==> src/rtl/ex_mem_stage_elastic.sv <==
// ---------------------------------------------------------------------------
// ex_mem_stage_elastic
//
// Elastic EX->MEM pipeline register with valid/ready handshaking. A main
// register (M) drives the MEM side. A one-entry skid register (S) absorbs the
// beat that EX may still present in the cycle in which MEM stalls, so in_ready
// can come straight from a flop. A synchronous flush empties both entries and
// drops any concurrent input beat. An asynchronous active-low reset clears all
// state.
//
// Ports
//   clk, rst_n              clock, asynchronous active-low reset
//   flush                   synchronous flush, higher priority than any transfer
//   in_valid / in_ready     EX-side handshake (in_ready is registered)
//   in_ctrl, in_alu_result,
//   in_write_data,
//   in_reg_dst              EX-side payload
//   out_valid / out_ready   MEM-side handshake
//   out_ctrl, out_alu_result,
//   out_write_data,
//   out_reg_dst             MEM-side payload (out_ctrl is 0 when out_valid=0)
//   fwd_reg_write,
//   fwd_reg_dst             MEM-stage forwarding information for the hazard unit
//   occupancy               number of entries held (0..2)
// ---------------------------------------------------------------------------
module ex_mem_stage_elastic #(
  parameter int DATA_W = 32,
  parameter int REG_W  = 5,
  parameter int CTRL_W = 4   // {RegWrite, MemWrite, MemtoReg, MemRead}
) (
  input  logic              clk,
  input  logic              rst_n,
  input  logic              flush,
  input  logic              in_valid,
  output logic              in_ready,
  input  logic [CTRL_W-1:0] in_ctrl,
  input  logic [DATA_W-1:0] in_alu_result,
  input  logic [DATA_W-1:0] in_write_data,
  input  logic [REG_W-1:0]  in_reg_dst,
  output logic              out_valid,
  input  logic              out_ready,
  output logic [CTRL_W-1:0] out_ctrl,
  output logic [DATA_W-1:0] out_alu_result,
  output logic [DATA_W-1:0] out_write_data,
  output logic [REG_W-1:0]  out_reg_dst,
  output logic              fwd_reg_write,
  output logic [REG_W-1:0]  fwd_reg_dst,
  output logic [1:0]        occupancy
);

  typedef struct packed {
    logic [CTRL_W-1:0] ctrl;
    logic [DATA_W-1:0] alu_result;
    logic [DATA_W-1:0] write_data;
    logic [REG_W-1:0]  reg_dst;
  } beat_t;

  beat_t m_q, m_d, s_q, s_d, in_beat;
  logic  m_valid_q, m_valid_d;
  logic  s_valid_q, s_valid_d;
  logic  in_ready_q;

  logic  in_xfer;
  logic  m_free;   // M is empty or hands its beat to MEM at this edge

  assign in_beat = '{ctrl:       in_ctrl,
                     alu_result: in_alu_result,
                     write_data: in_write_data,
                     reg_dst:    in_reg_dst};

  assign in_xfer = in_valid & in_ready_q;
  assign m_free  = ~m_valid_q | out_ready;

  always_comb begin
    // NOTE: every signal assigned here gets a default first; a path that
    // leaves one unassigned would infer a latch.
    m_d       = m_q;
    s_d       = s_q;
    m_valid_d = m_valid_q;
    s_valid_d = s_valid_q;

    if (flush) begin
      // Payload fields are left as they are; out_ctrl is masked by out_valid.
      m_valid_d = 1'b0;
      s_valid_d = 1'b0;
    end else if (m_free) begin
      if (s_valid_q) begin
        // Older skid entry goes first; in_ready is low so no new beat arrives.
        m_d       = s_q;
        m_valid_d = 1'b1;
        s_valid_d = 1'b0;
      end else if (in_xfer) begin
        m_d       = in_beat;
        m_valid_d = 1'b1;
      end else begin
        m_valid_d = 1'b0;
      end
    end else if (in_xfer) begin
      // M is stalled: park the beat that arrived in the stall cycle.
      s_d       = in_beat;
      s_valid_d = 1'b1;
    end
  end

  // NOTE: state registers use non-blocking assignments so every flop samples
  // the pre-edge values regardless of statement order.
  always_ff @(posedge clk or negedge rst_n) begin
    if (!rst_n) begin
      // NOTE: payload registers are reset as well as the valid bits, so the
      // outputs show known zeros straight out of reset.
      m_q        <= '0;
      s_q        <= '0;
      m_valid_q  <= 1'b0;
      s_valid_q  <= 1'b0;
      in_ready_q <= 1'b1;
    end else begin
      m_q        <= m_d;
      s_q        <= s_d;
      m_valid_q  <= m_valid_d;
      s_valid_q  <= s_valid_d;
      in_ready_q <= ~s_valid_d;
    end
  end

  assign in_ready       = in_ready_q;
  assign out_valid      = m_valid_q;
  assign out_ctrl       = m_valid_q ? m_q.ctrl : '0;
  assign out_alu_result = m_q.alu_result;
  assign out_write_data = m_q.write_data;
  assign out_reg_dst    = m_q.reg_dst;

  assign fwd_reg_write  = m_valid_q & m_q.ctrl[CTRL_W-1];
  assign fwd_reg_dst    = m_q.reg_dst;

  assign occupancy      = {1'b0, m_valid_q} + {1'b0, s_valid_q};

endmodule

==> config.mk <==
export PLATFORM = asap7
export DESIGN_NAME = ex_mem_stage_elastic
export DESIGN_NICKNAME = d
export VERILOG_FILES = /design/src/rtl/ex_mem_stage_elastic.sv
export SDC_FILE = /design/constraint.sdc
export NUM_CORES = 1
export LEC_CHECK = 0
export BUFFER_PORTS_ARGS = -buffer_cell BUFx2_ASAP7_75t_R
export CORE_ASPECT_RATIO = 1.2
export CORE_MARGIN = 0.75
export CORE_UTILIZATION = 55
export CORNER = BC
export CTS_BUF_LIST = BUFx8_ASAP7_75t_R
export CTS_CLUSTER_DIAMETER = 25
export DETAILED_ROUTE_END_ITERATION = 8
export PLACE_DENSITY_LB_ADDON = 0.25
export SLEW_MARGIN = 40
export SYNTH_ARGS = -nofsm -noshare
export SYNTH_HDL_FRONTEND = slang
export SYNTH_SLANG_ARGS = --single-unit
==> constraint.sdc <==
# times in ps, capacitances in fF
create_clock -name clk -period 204 [get_ports clk]
set_clock_uncertainty 5 [all_clocks]
set_input_delay 51 -clock clk [delete_from_list [all_inputs] [get_ports clk]]
set_output_delay 51 -clock clk [all_outputs]
set_load 2 [all_outputs]
==> metrics.txt, run 1 <==
TritonCTS Buffers 17; CTS sink count 149; gr usage total 10.3%; n_diodes 0; largest net degree at the start of global routing 63; Syn Std Cell Area 113 um2; Slew headroom 62.0%; Starting Density 56.3%; first-pass GRT wire length 3360 um; Overflow after GRT 0; clk buf depth 2; fin crit share 104%; worst-skew pair later-pin latency 47 ps; CTS root buf BUFx8; DR vias/cell 6.47; power share of the sequential group 46.5%; number of global-route vias before repair 7145; FF+latch count, synth 149; Vias 7595; TritonRoute pass-1 iters 4; Max H-tree Level 4; total power draw 3.35 mW; Worst EP arrival 239 ps; Pwr Density 25200 nW/um2; crit-path max FO 28; Die Ht 17.2 um; outcome complete, but fails checks; row count 57; post-synth cell types 17; Sw Ratio 30.8%; Seq/Total Area, Yosys 49.9%; FMAX 4720 MHz; Internal Power 2.32 mW; Tightest Pin Transition 122 ps; Fin. Hold Viols 0; WS Path Type flop to flop; failing checks setup timing; placeable core area 201 um2; startpoint class of the critical path flop; RD Place Congestion 0.531; syn_area_per_cell 0.140 um2; final worst path period need 212 ps; worst hold path type input port to asynchronous set/reset pin; clock slew seen by the registers of the worst setup and hold paths 13 ps; leakage power 66.3 nW; Synth warnings 1; post-synthesis to final-layout area growth 17.2%; die area 251 um2; Final setup violation count 64; Post-DP HPWL 1440 um; drt total wl 2070 um; Max Slew Vio Count 0; CP endpoint kind flop; maximum vdd drop 7.50 mV; Die X 14.6 um; combinational share of power 28.3%; Layout Nets 1124; synthesized instance count 811; Final Core Density 66.0%; unrepaired setup endpoints after global routing yes; slack of the critical path -7.70 ps; Clock power frac 25.2%; DRT iter0 DRCs 180; Boundary Pins 161; wire per inst 1.76 um; I/O Buffers 160; fraction of layout cells with a size suffix above 1 36.1%; Hold WS 7.00 ps; Antenna Nets Post-Route 0; drc violations 0; slowest CP cell DFFASRHQNx1; CP max stage delay 47 ps; Net Sw Power 1.03 mW; Critical Path RT 231 ps; critical path cell sequence BUFx3 -> OR3x1 -> OR3x4 -> BUFx10 -> NAND2x1 -> OA21x2; Max-Cap Viols 0; TritonCTS clock tree built
[routing by layer]
metal	GRT usage, %	part of all wire (%)	wire, um	up-vias
M5	3.81	4.5	92	0
M4	3.31	11	237	108
M7	0	0	0	-
M6	0	0	0	0
M3	19.8	47	980	519
M1	-	-	-	2851
M2	24.4	37	754	4117
[worst max-delay path, delay by kind of cell (launching register included)]
family | cells | cell delay, ps
flops | 1 | 47
simple gates | 3 | 75
buf+inv | 2 | 44
compound gates | 1 | 17
[synthesized netlist by cell type]
| cell type | n | area (um2) |
|---|---|---|
| AO21x1 | 74 | 6.47 |
| BUFx12f | 8 | 2.10 |
| BUFx2 | 115 | 8.38 |
| BUFx3 | 3 | 0.262 |
| BUFx4f | 1 | 0.117 |
| BUFx6f | 5 | 0.729 |
| DFFASRHQNx1 | 149 | 56.5 |
| INVx1 | 77 | 3.37 |
| INVx2 | 1 | 0.0583 |
| NAND2x1 | 73 | 6.39 |
| NOR2x1 | 80 | 7.00 |
| OA21x2 | 147 | 15.0 |
| OAI21x1 | 1 | 0.117 |
| OR3x1 | 74 | 6.47 |
| OR3x2 | 1 | 0.102 |
| TIEHIx1 | 1 | 0.0437 |
| XOR2x2 | 1 | 0.160 |
[layout make-up]
class / count / area (um2)
Timing Repair Buffer: 200 / 16.8
Sequential cell: 149 / 56.5
Clock buffer: 17 / 2.97
Tap cell: 114 / 3.32
Clock inverter: 15 / 1.30
Tie cell: 149 / 6.52
Multi-Input combinational cell: 451 / 41.9
Inverter: 78 / 3.43
Fill cell: 1139 / 68.4
[kinds of logic after synthesis]
| logic type | Yosys count | share of synthesized area, % |
|---|---|---|
| AO/OA/AOI/OAI | 222 | 19.1 |
| XOR/XNOR | 1 | 0.142 |
| buffers and inverters | 210 | 13.3 |
| flip-flops | 149 | 49.9 |
| other | 1 | 0.0386 |
| AND/OR/NAND/NOR | 228 | 17.6 |
[cell usage in the layout (no fill, tap or decap)]
master / count
INVx2: 4
DFFASRHQNx1: 149
OA21x2: 147
OAI21x1: 1
INVx4: 4
INVx5: 1
INVx3: 3
NOR2x2: 2
BUFx24: 2
BUFx3: 29
BUFx2: 155
BUFx10: 1
AO21x2: 1
OR3x1: 74
XOR2x2: 1
CKINVDCx5p33: 1
BUFx8: 17
TIEHIx1: 149
AO21x1: 73
INVx1: 80
BUFx6f: 13
NOR2x1: 78
OR3x4: 1
NAND2x1: 73
[through the flow]
step	instances	instance area, um2	setup TNS [ps]	setup slack (ps)
2_1_floorplan	959	120	0	9.29
3_3_place_gp	1132	127	-55.1	-1.92
3_5_place_dp	1132	127	-146	-4.85
4_1_cts	1167	132	-30.8	-16.8
5_1_grt	1173	133	-503	-11.8
6_report	1173	133	-232	-7.70
[registers in the layout, summed over array words and instances (netlist names)]
| signal | count |
|---|---|
| in_ready | 1 |
| s_valid_q | 1 |
| fwd_reg_dst | 5 |
| m_q | 4 |
| out_write_data | 32 |
| out_valid | 1 |
| s_q | 73 |
| out_alu_result | 32 |
[timing repair]
item                       in CTS  in global routing
setup endpoints to repair       7                 21
setup buffers                   2                  6
hold buffers                    1                  0
gates resized for setup         4                  5
cloned                          0                  0
hold endpoints to repair        6                  0
pin swaps                       0                  1
[power by group through the flow]
stage	Combinational [mW]	Clock (mW)	Sequential, mW
after floorplan	0.815	0	1.56
after global placement	0.929	0	1.58
after detailed placement	0.939	0	1.58
after CTS	0.944	0.852	1.56
after global routing	0.995	0.888	1.57
final	0.947	0.843	1.56
[final timing paths]
| kind | slack [ps] | to | cells after the start | startpoint |
|---|---|---|---|---|
| max | -8 | s_q[23] | 6 | out_valid |
| min | 7 | s_q[55] | 2 | rst_n |
| max reg2reg | -8 | s_q[23] | 6 | out_valid |
| min reg2reg | 44 | s_q[64] | 2 | s_q[64] |
| max in group asynchronous | 116 | s_q[13] | 3 | rst_n |
| min in group clk | 12 | s_q[56] | 2 | in_alu_result[19] |
Note: power is estimated with default switching activity, not from simulation.
==> run 2: changes to the inputs <==
--- a/config.mk
+++ b/config.mk
@@ -8,7 +8,7 @@
 export BUFFER_PORTS_ARGS = -buffer_cell BUFx2_ASAP7_75t_R
 export CORE_ASPECT_RATIO = 1.2
 export CORE_MARGIN = 0.75
-export CORE_UTILIZATION = 55
+export CORE_UTILIZATION = 45
 export CORNER = BC
 export CTS_BUF_LIST = BUFx8_ASAP7_75t_R
 export CTS_CLUSTER_DIAMETER = 25
==> metrics.txt, run 2 (synthesis results as in run 1) <==
outcome complete, but fails checks; failing checks setup timing; cts hold-fix bufs 0 (-1); TritonCTS clock tree built; Critical Path RT 148 ps (-83 ps); Overflow after GRT 0 (unchanged); Die Ht 18.9 um (+9.6%); CP max stage delay 46 ps (about the same); CP delay by family, top flip-flops; Fin. Hold Viols 0 (unchanged); final instance area 134 um2 (+0.78%); clock slew seen by the registers of the worst setup and hold paths 14 ps (about the same); drc violations 0 (unchanged); max FFs per register 73 (unchanged); Final setup violation count 2 (-97%); gr usage total 8.91% (-1.4 points); fin crit share 101% (-2.4 points); fraction of layout cells with a size suffix above 1 36.4% (+0.31 points); n_diodes 0 (unchanged); first-pass GRT wire length 3520 um (+4.6%); row count 64 (+12%); wire per inst 1.83 um (+4.0%); most common cell after layout, fill and taps aside BUFx2; Starting Density 45.3% (-11 points); Boundary Pins 161 (unchanged); final worst path period need 207 ps (-4.84 ps); CP endpoint kind primary output; TritonCTS Buffers 17 (unchanged); worst hold path type input port to asynchronous set/reset pin; die area 302 um2 (+20%); placeable core area 250 um2 (+24%); Max Slew Vio Count 0 (unchanged); maximum vdd drop 6.50 mV (-13%); Tightest Pin Transition 96.5 ps (-25.1 ps); TritonRoute pass-1 iters 4 (unchanged); unrepaired setup endpoints after global routing yes; WS Path Type flop to primary output; Worst Reg-to-Reg Cells 7 (+1); reg2reg start out_valid; slowest CP cell DFFASRHQNx1; worst-skew pair later-pin latency 48 ps (about the same); FMAX 4830 MHz (+2.3%); # fillers 1361 (+19%); RD Place Congestion 0.534 (+0.58%); Post-DP HPWL 1490 um (+3.3%); total power draw 3.36 mW (+0.28%); CTS sink count 149 (unchanged); Layout Nets 1126 (+0.18%); Slew headroom 69.9% (+7.9 points); slack of the critical path -2.86 ps (+4.84 ps); Worst EP arrival 151 ps (-88 ps); Top reg by flops s_q; I/O Buffers 160 (unchanged); DRT iter0 DRCs 119 (-34%); Max-Cap Viols 0 (unchanged); leakage power 68.3 nW (+2.9%); CTS root buf BUFx8; clk buf depth 2 (unchanged); DR vias/cell 6.35 (-2.0%); post-synthesis to final-layout area growth 18.1%; startpoint class of the critical path flop; Vias 7548 (-0.62%); flop-to-flop setup slack 2 ps (+10 ps); Max H-tree Level 4 (unchanged); Antenna Nets Post-Route 0 (unchanged); critical path cell sequence BUFx6f -> XOR2x2 -> BUFx3; drt total wl 2180 um (+5.4%); number of global-route vias before repair 7165 (+0.28%); Pwr Density 25100 nW/um2 (-0.50%); largest net degree at the start of global routing 71 (+13%); Die X 16.0 um (+9.5%); crit-path max FO 6 (-79%); Placed Area 128 um2 (+0.53%); Hold WS 4.25 ps (-2.76 ps); Critical R2R Capture out_write_data[7]; worst path bufs/invs 2 (unchanged); commonest non-fill, non-tap cells in the layout BUFx2 (153), DFFASRHQNx1 (149), TIEHIx1 (149)
[run 2: cell types whose count changed in the layout (fill, tap and decap cells not counted), moves of 2 or more]
cell,previous run,this run
BUFx12f,0,4
BUFx2,155,153
BUFx6f,13,17
BUFx4f,0,2
BUFx3,29,23
[run 2: layout make-up]
type,instances,area (um2),area share [%]
timing repair buffer,201,17.5,13.1
multi-input combinational,452,42.0,31.4
tie,149,6.52,4.87
clock inverter,15,1.11,0.829
sequential,149,56.5,42.2
tap,128,3.73,2.79
clock buffer,17,2.97,2.22
inverter,78,3.43,2.56
[run 2: metrics by stage]
| stage | cells | util, % | TNS [ps] | setup slack, ps |
|---|---|---|---|---|
| floorplan | 959 | - | 0 | 9.29 |
| global placement | 1149 | 51.2 | -318 | -7.44 |
| detailed placement | 1149 | 51.2 | -432 | -8.93 |
| CTS | 1185 | 53.1 | -15.1 | -6.96 |
| global route | 1189 | 53.5 | -40.8 | -9.66 |
| finish | 1189 | 53.5 | -4.64 | -2.86 |
[run 2: worst max path at each step]
stage               startpoint           end  slack (ps)  cells after the start
floorplan            out_valid       s_q[10]           9                      7
global placement         flush       s_q[17]          -7                      6
detailed placement       flush       s_q[17]          -9                      6
CTS                  out_valid  occupancy[0]          -7                      3
global route         out_valid  occupancy[0]         -10                      3
finish               out_valid  occupancy[0]          -3                      3
[run 2: routing by layer]
layer,wire (um),vias to the layer above,GRT usage (%)
M1,-,2857,-
M2,854,4200,20.0
M3,1080,395,18.0
M4,158,96,2.68
M5,82,0,3.08
M6,0,0,0
M7,0,-,0
[run 2: what timing repair did]
action	CTS	global route
setup endpoints to repair	4	36
gates cloned	0	2
setup buffers	4	2
pin swaps	1	2
gates resized for setup	7	10
[run 2: power breakdown]
group / switching (mW) / internal, mW / total, mW
clock: 0.440 / 0.410 / 0.850
combinational: 0.425 / 0.524 / 0.950
sequential: 0.174 / 1.38 / 1.56
total: 1.04 / 2.32 / 3.36
==> run 3: changes to the inputs <==
--- a/config.mk
+++ b/config.mk
@@ -10,7 +10,7 @@
 export CORE_MARGIN = 0.75
 export CORE_UTILIZATION = 45
 export CORNER = BC
-export CTS_BUF_LIST = BUFx8_ASAP7_75t_R
+export CTS_BUF_LIST = BUFx4_ASAP7_75t_R BUFx8_ASAP7_75t_R
 export CTS_CLUSTER_DIAMETER = 25
 export DETAILED_ROUTE_END_ITERATION = 8
 export PLACE_DENSITY_LB_ADDON = 0.25
==> metrics.txt, run 3 (synthesis results as in run 1) <==
TritonRoute pass-1 iters 4 (unchanged); combinational share of power 28.9% (+0.6 points); wire per inst 1.75 um (-4.3%); post-synthesis to final-layout area growth 22.8%; die area 302 um2 (unchanged); Vias 7829 (+3.7%); number of global-route vias before repair 7365 (+2.8%); CTS root buf BUFx4; drt total wl 2210 um (+1.6%); WS Path Type flop to primary output; Pwr Density 24500 nW/um2 (-2.5%); worst hold path type input port to flop; WL M2 860 um (+0.70%); Clock power frac 25.3% (about the same); leakage power 71.2 nW (+4.4%); clk buf depth 2 (unchanged); Worst EP arrival 162 ps (+11 ps); power share of the sequential group 45.7% (-0.7 points); CTS sink count 149 (unchanged); unrepaired setup endpoints after global routing yes; DRT iter0 DRCs 168 (+41%); routed length on M3 1120 um (+3.7%); Placed Area 128 um2 (unchanged); fraction of layout cells with a size suffix above 1 40.7% (+4.3 points); FMAX 4580 MHz (-5.2%); largest net degree at the start of global routing 71 (unchanged); Internal Power 2.35 mW (+1.6%); uppermost routed layer M5; Top reg by flops s_q; I/O Buffers 160 (unchanged); Starting Density 45.3% (unchanged); Max-Cap Viols 0 (unchanged); gr usage total 9.01% (+0.094 points); Hold WS 4.77 ps (+0.524 ps); slack of the critical path -14.1 ps (-11.3 ps); startpoint class of the critical path flop; Die Ht 18.9 um (unchanged); failing checks setup timing; placeable core area 250 um2 (unchanged); Die X 16.0 um (unchanged); worst-skew pair later-pin latency 59 ps (+11 ps); DR vias/cell 6.20 (-2.4%); Antenna Nets Post-Route 0 (unchanged); M4 Wirelength 164 um (+3.8%); row count 64 (unchanged); TritonCTS clock tree built; CP endpoint kind primary output; first-pass GRT wire length 3560 um (+1.3%); clock slew seen by the registers of the worst setup and hold paths 13 ps (about the same); n_diodes 0 (unchanged); outcome complete, but fails checks; Post-DP HPWL 1490 um (unchanged); crit-path max FO 6 (unchanged); RD Place Congestion 0.534 (unchanged); Max Slew Vio Count 0 (unchanged); Boundary Pins 161 (unchanged); Slew headroom 67.5% (-2.4 points); max FFs per register 73 (unchanged); most common cell after layout, fill and taps aside BUFx2; Critical Path RT 148 ps (about the same); final worst path period need 218 ps (+11.3 ps); TritonCTS Buffers 17 (unchanged); final instance area 139 um2 (+4.0%); drc violations 0 (unchanged); Sw Ratio 30.8% (-0.17 points); Layout Nets 1200 (+6.6%); Net Sw Power 1.05 mW (+0.81%); Fin. Hold Viols 0 (unchanged); Max H-tree Level 4 (unchanged); commonest non-fill, non-tap cells in the layout BUFx2 (224), DFFASRHQNx1 (149), TIEHIx1 (149); Overflow after GRT 0 (unchanged); fin crit share 107% (+5.5 points); maximum vdd drop 6.55 mV (+0.65%); Tightest Pin Transition 104 ps (+7.63 ps); Final setup violation count 8 (+6)
-- run 3: cell types whose count changed in the layout (fill, tap and decap cells not counted), sizes merged --
cell  delta
INV      -2
BUF     +76
-- run 3: final cells by class --
class / instances / area (um2)
inverter: 78 / 3.43
fill: 1331 / 111
sequential: 149 / 56.5
tie: 149 / 6.52
multi-input combinational: 452 / 42.0
timing repair buffer: 275 / 22.8
clock inverter: 13 / 1.02
tap: 128 / 3.73
clock buffer: 19 / 3.11
-- run 3: stage by stage --
stage | cells | TNS [ps] | total power, mW | utilization [%] | setup WS [ps]
floorplan | 959 | 0 | 2.38 | - | 9.29
global placement | 1149 | -318 | 2.51 | 51.2 | -7.44
detailed placement | 1149 | -432 | 2.52 | 51.2 | -8.93
CTS | 1218 | -73.2 | 3.40 | 54.1 | -18.0
global route | 1263 | -152 | 3.51 | 55.6 | -21.7
finish | 1263 | -77.2 | 3.40 | 55.6 | -14.1
-- run 3: path summary, 6_finish.rpt --
path | from | end | slack, ps | cells after the start
setup / recovery | out_valid | occupancy[0] | -14 | 3
hold / removal | in_alu_result[10] | s_q[47] | 5 | 2
setup reg to reg | out_valid | out_alu_result[15] | 2 | 7
hold reg to reg | s_q[39] | s_q[39] | 44 | 2
max in group asynchronous | rst_n | out_alu_result[6] | 126 | 3
min in group asynchronous | rst_n | s_q[58] | 5 | 2
-- run 3: what timing repair did --
| item | 4_1_cts | 5_1_grt |
|---|---|---|
| resized for setup | 13 | 4 |
| hold buffers | 33 | 40 |
| endpoints found under the setup margin | 8 | 44 |
| endpoints found under the hold margin | 50 | 40 |
| pin swaps | 1 | 3 |
| setup buffers | 4 | 4 |
| cloned | 0 | 1 |
-- run 3: power groups by stage --
stage	registers, mW	clock network (mW)	logic [mW]
6_report	1.56	0.863	0.984
5_1_grt	1.57	0.910	1.03
4_1_cts	1.56	0.876	0.965
3_5_place_dp	1.58	0	0.940
3_3_place_gp	1.58	0	0.933
2_1_floorplan	1.56	0	0.815
-- run 3: critical path, stage by stage, from the launching register on --
cell	delay, ps
DFFASRHQNx1	47
BUFx6f	19
XOR2x2	24
BUFx3	13
-- run 3: metal layers --
layer	GRT usage [%]	up-vias
M7	0	-
M6	0	0
M5	3.00	0
M4	2.67	97
M3	18.4	415
M2	20.0	4312
M1	-	3005
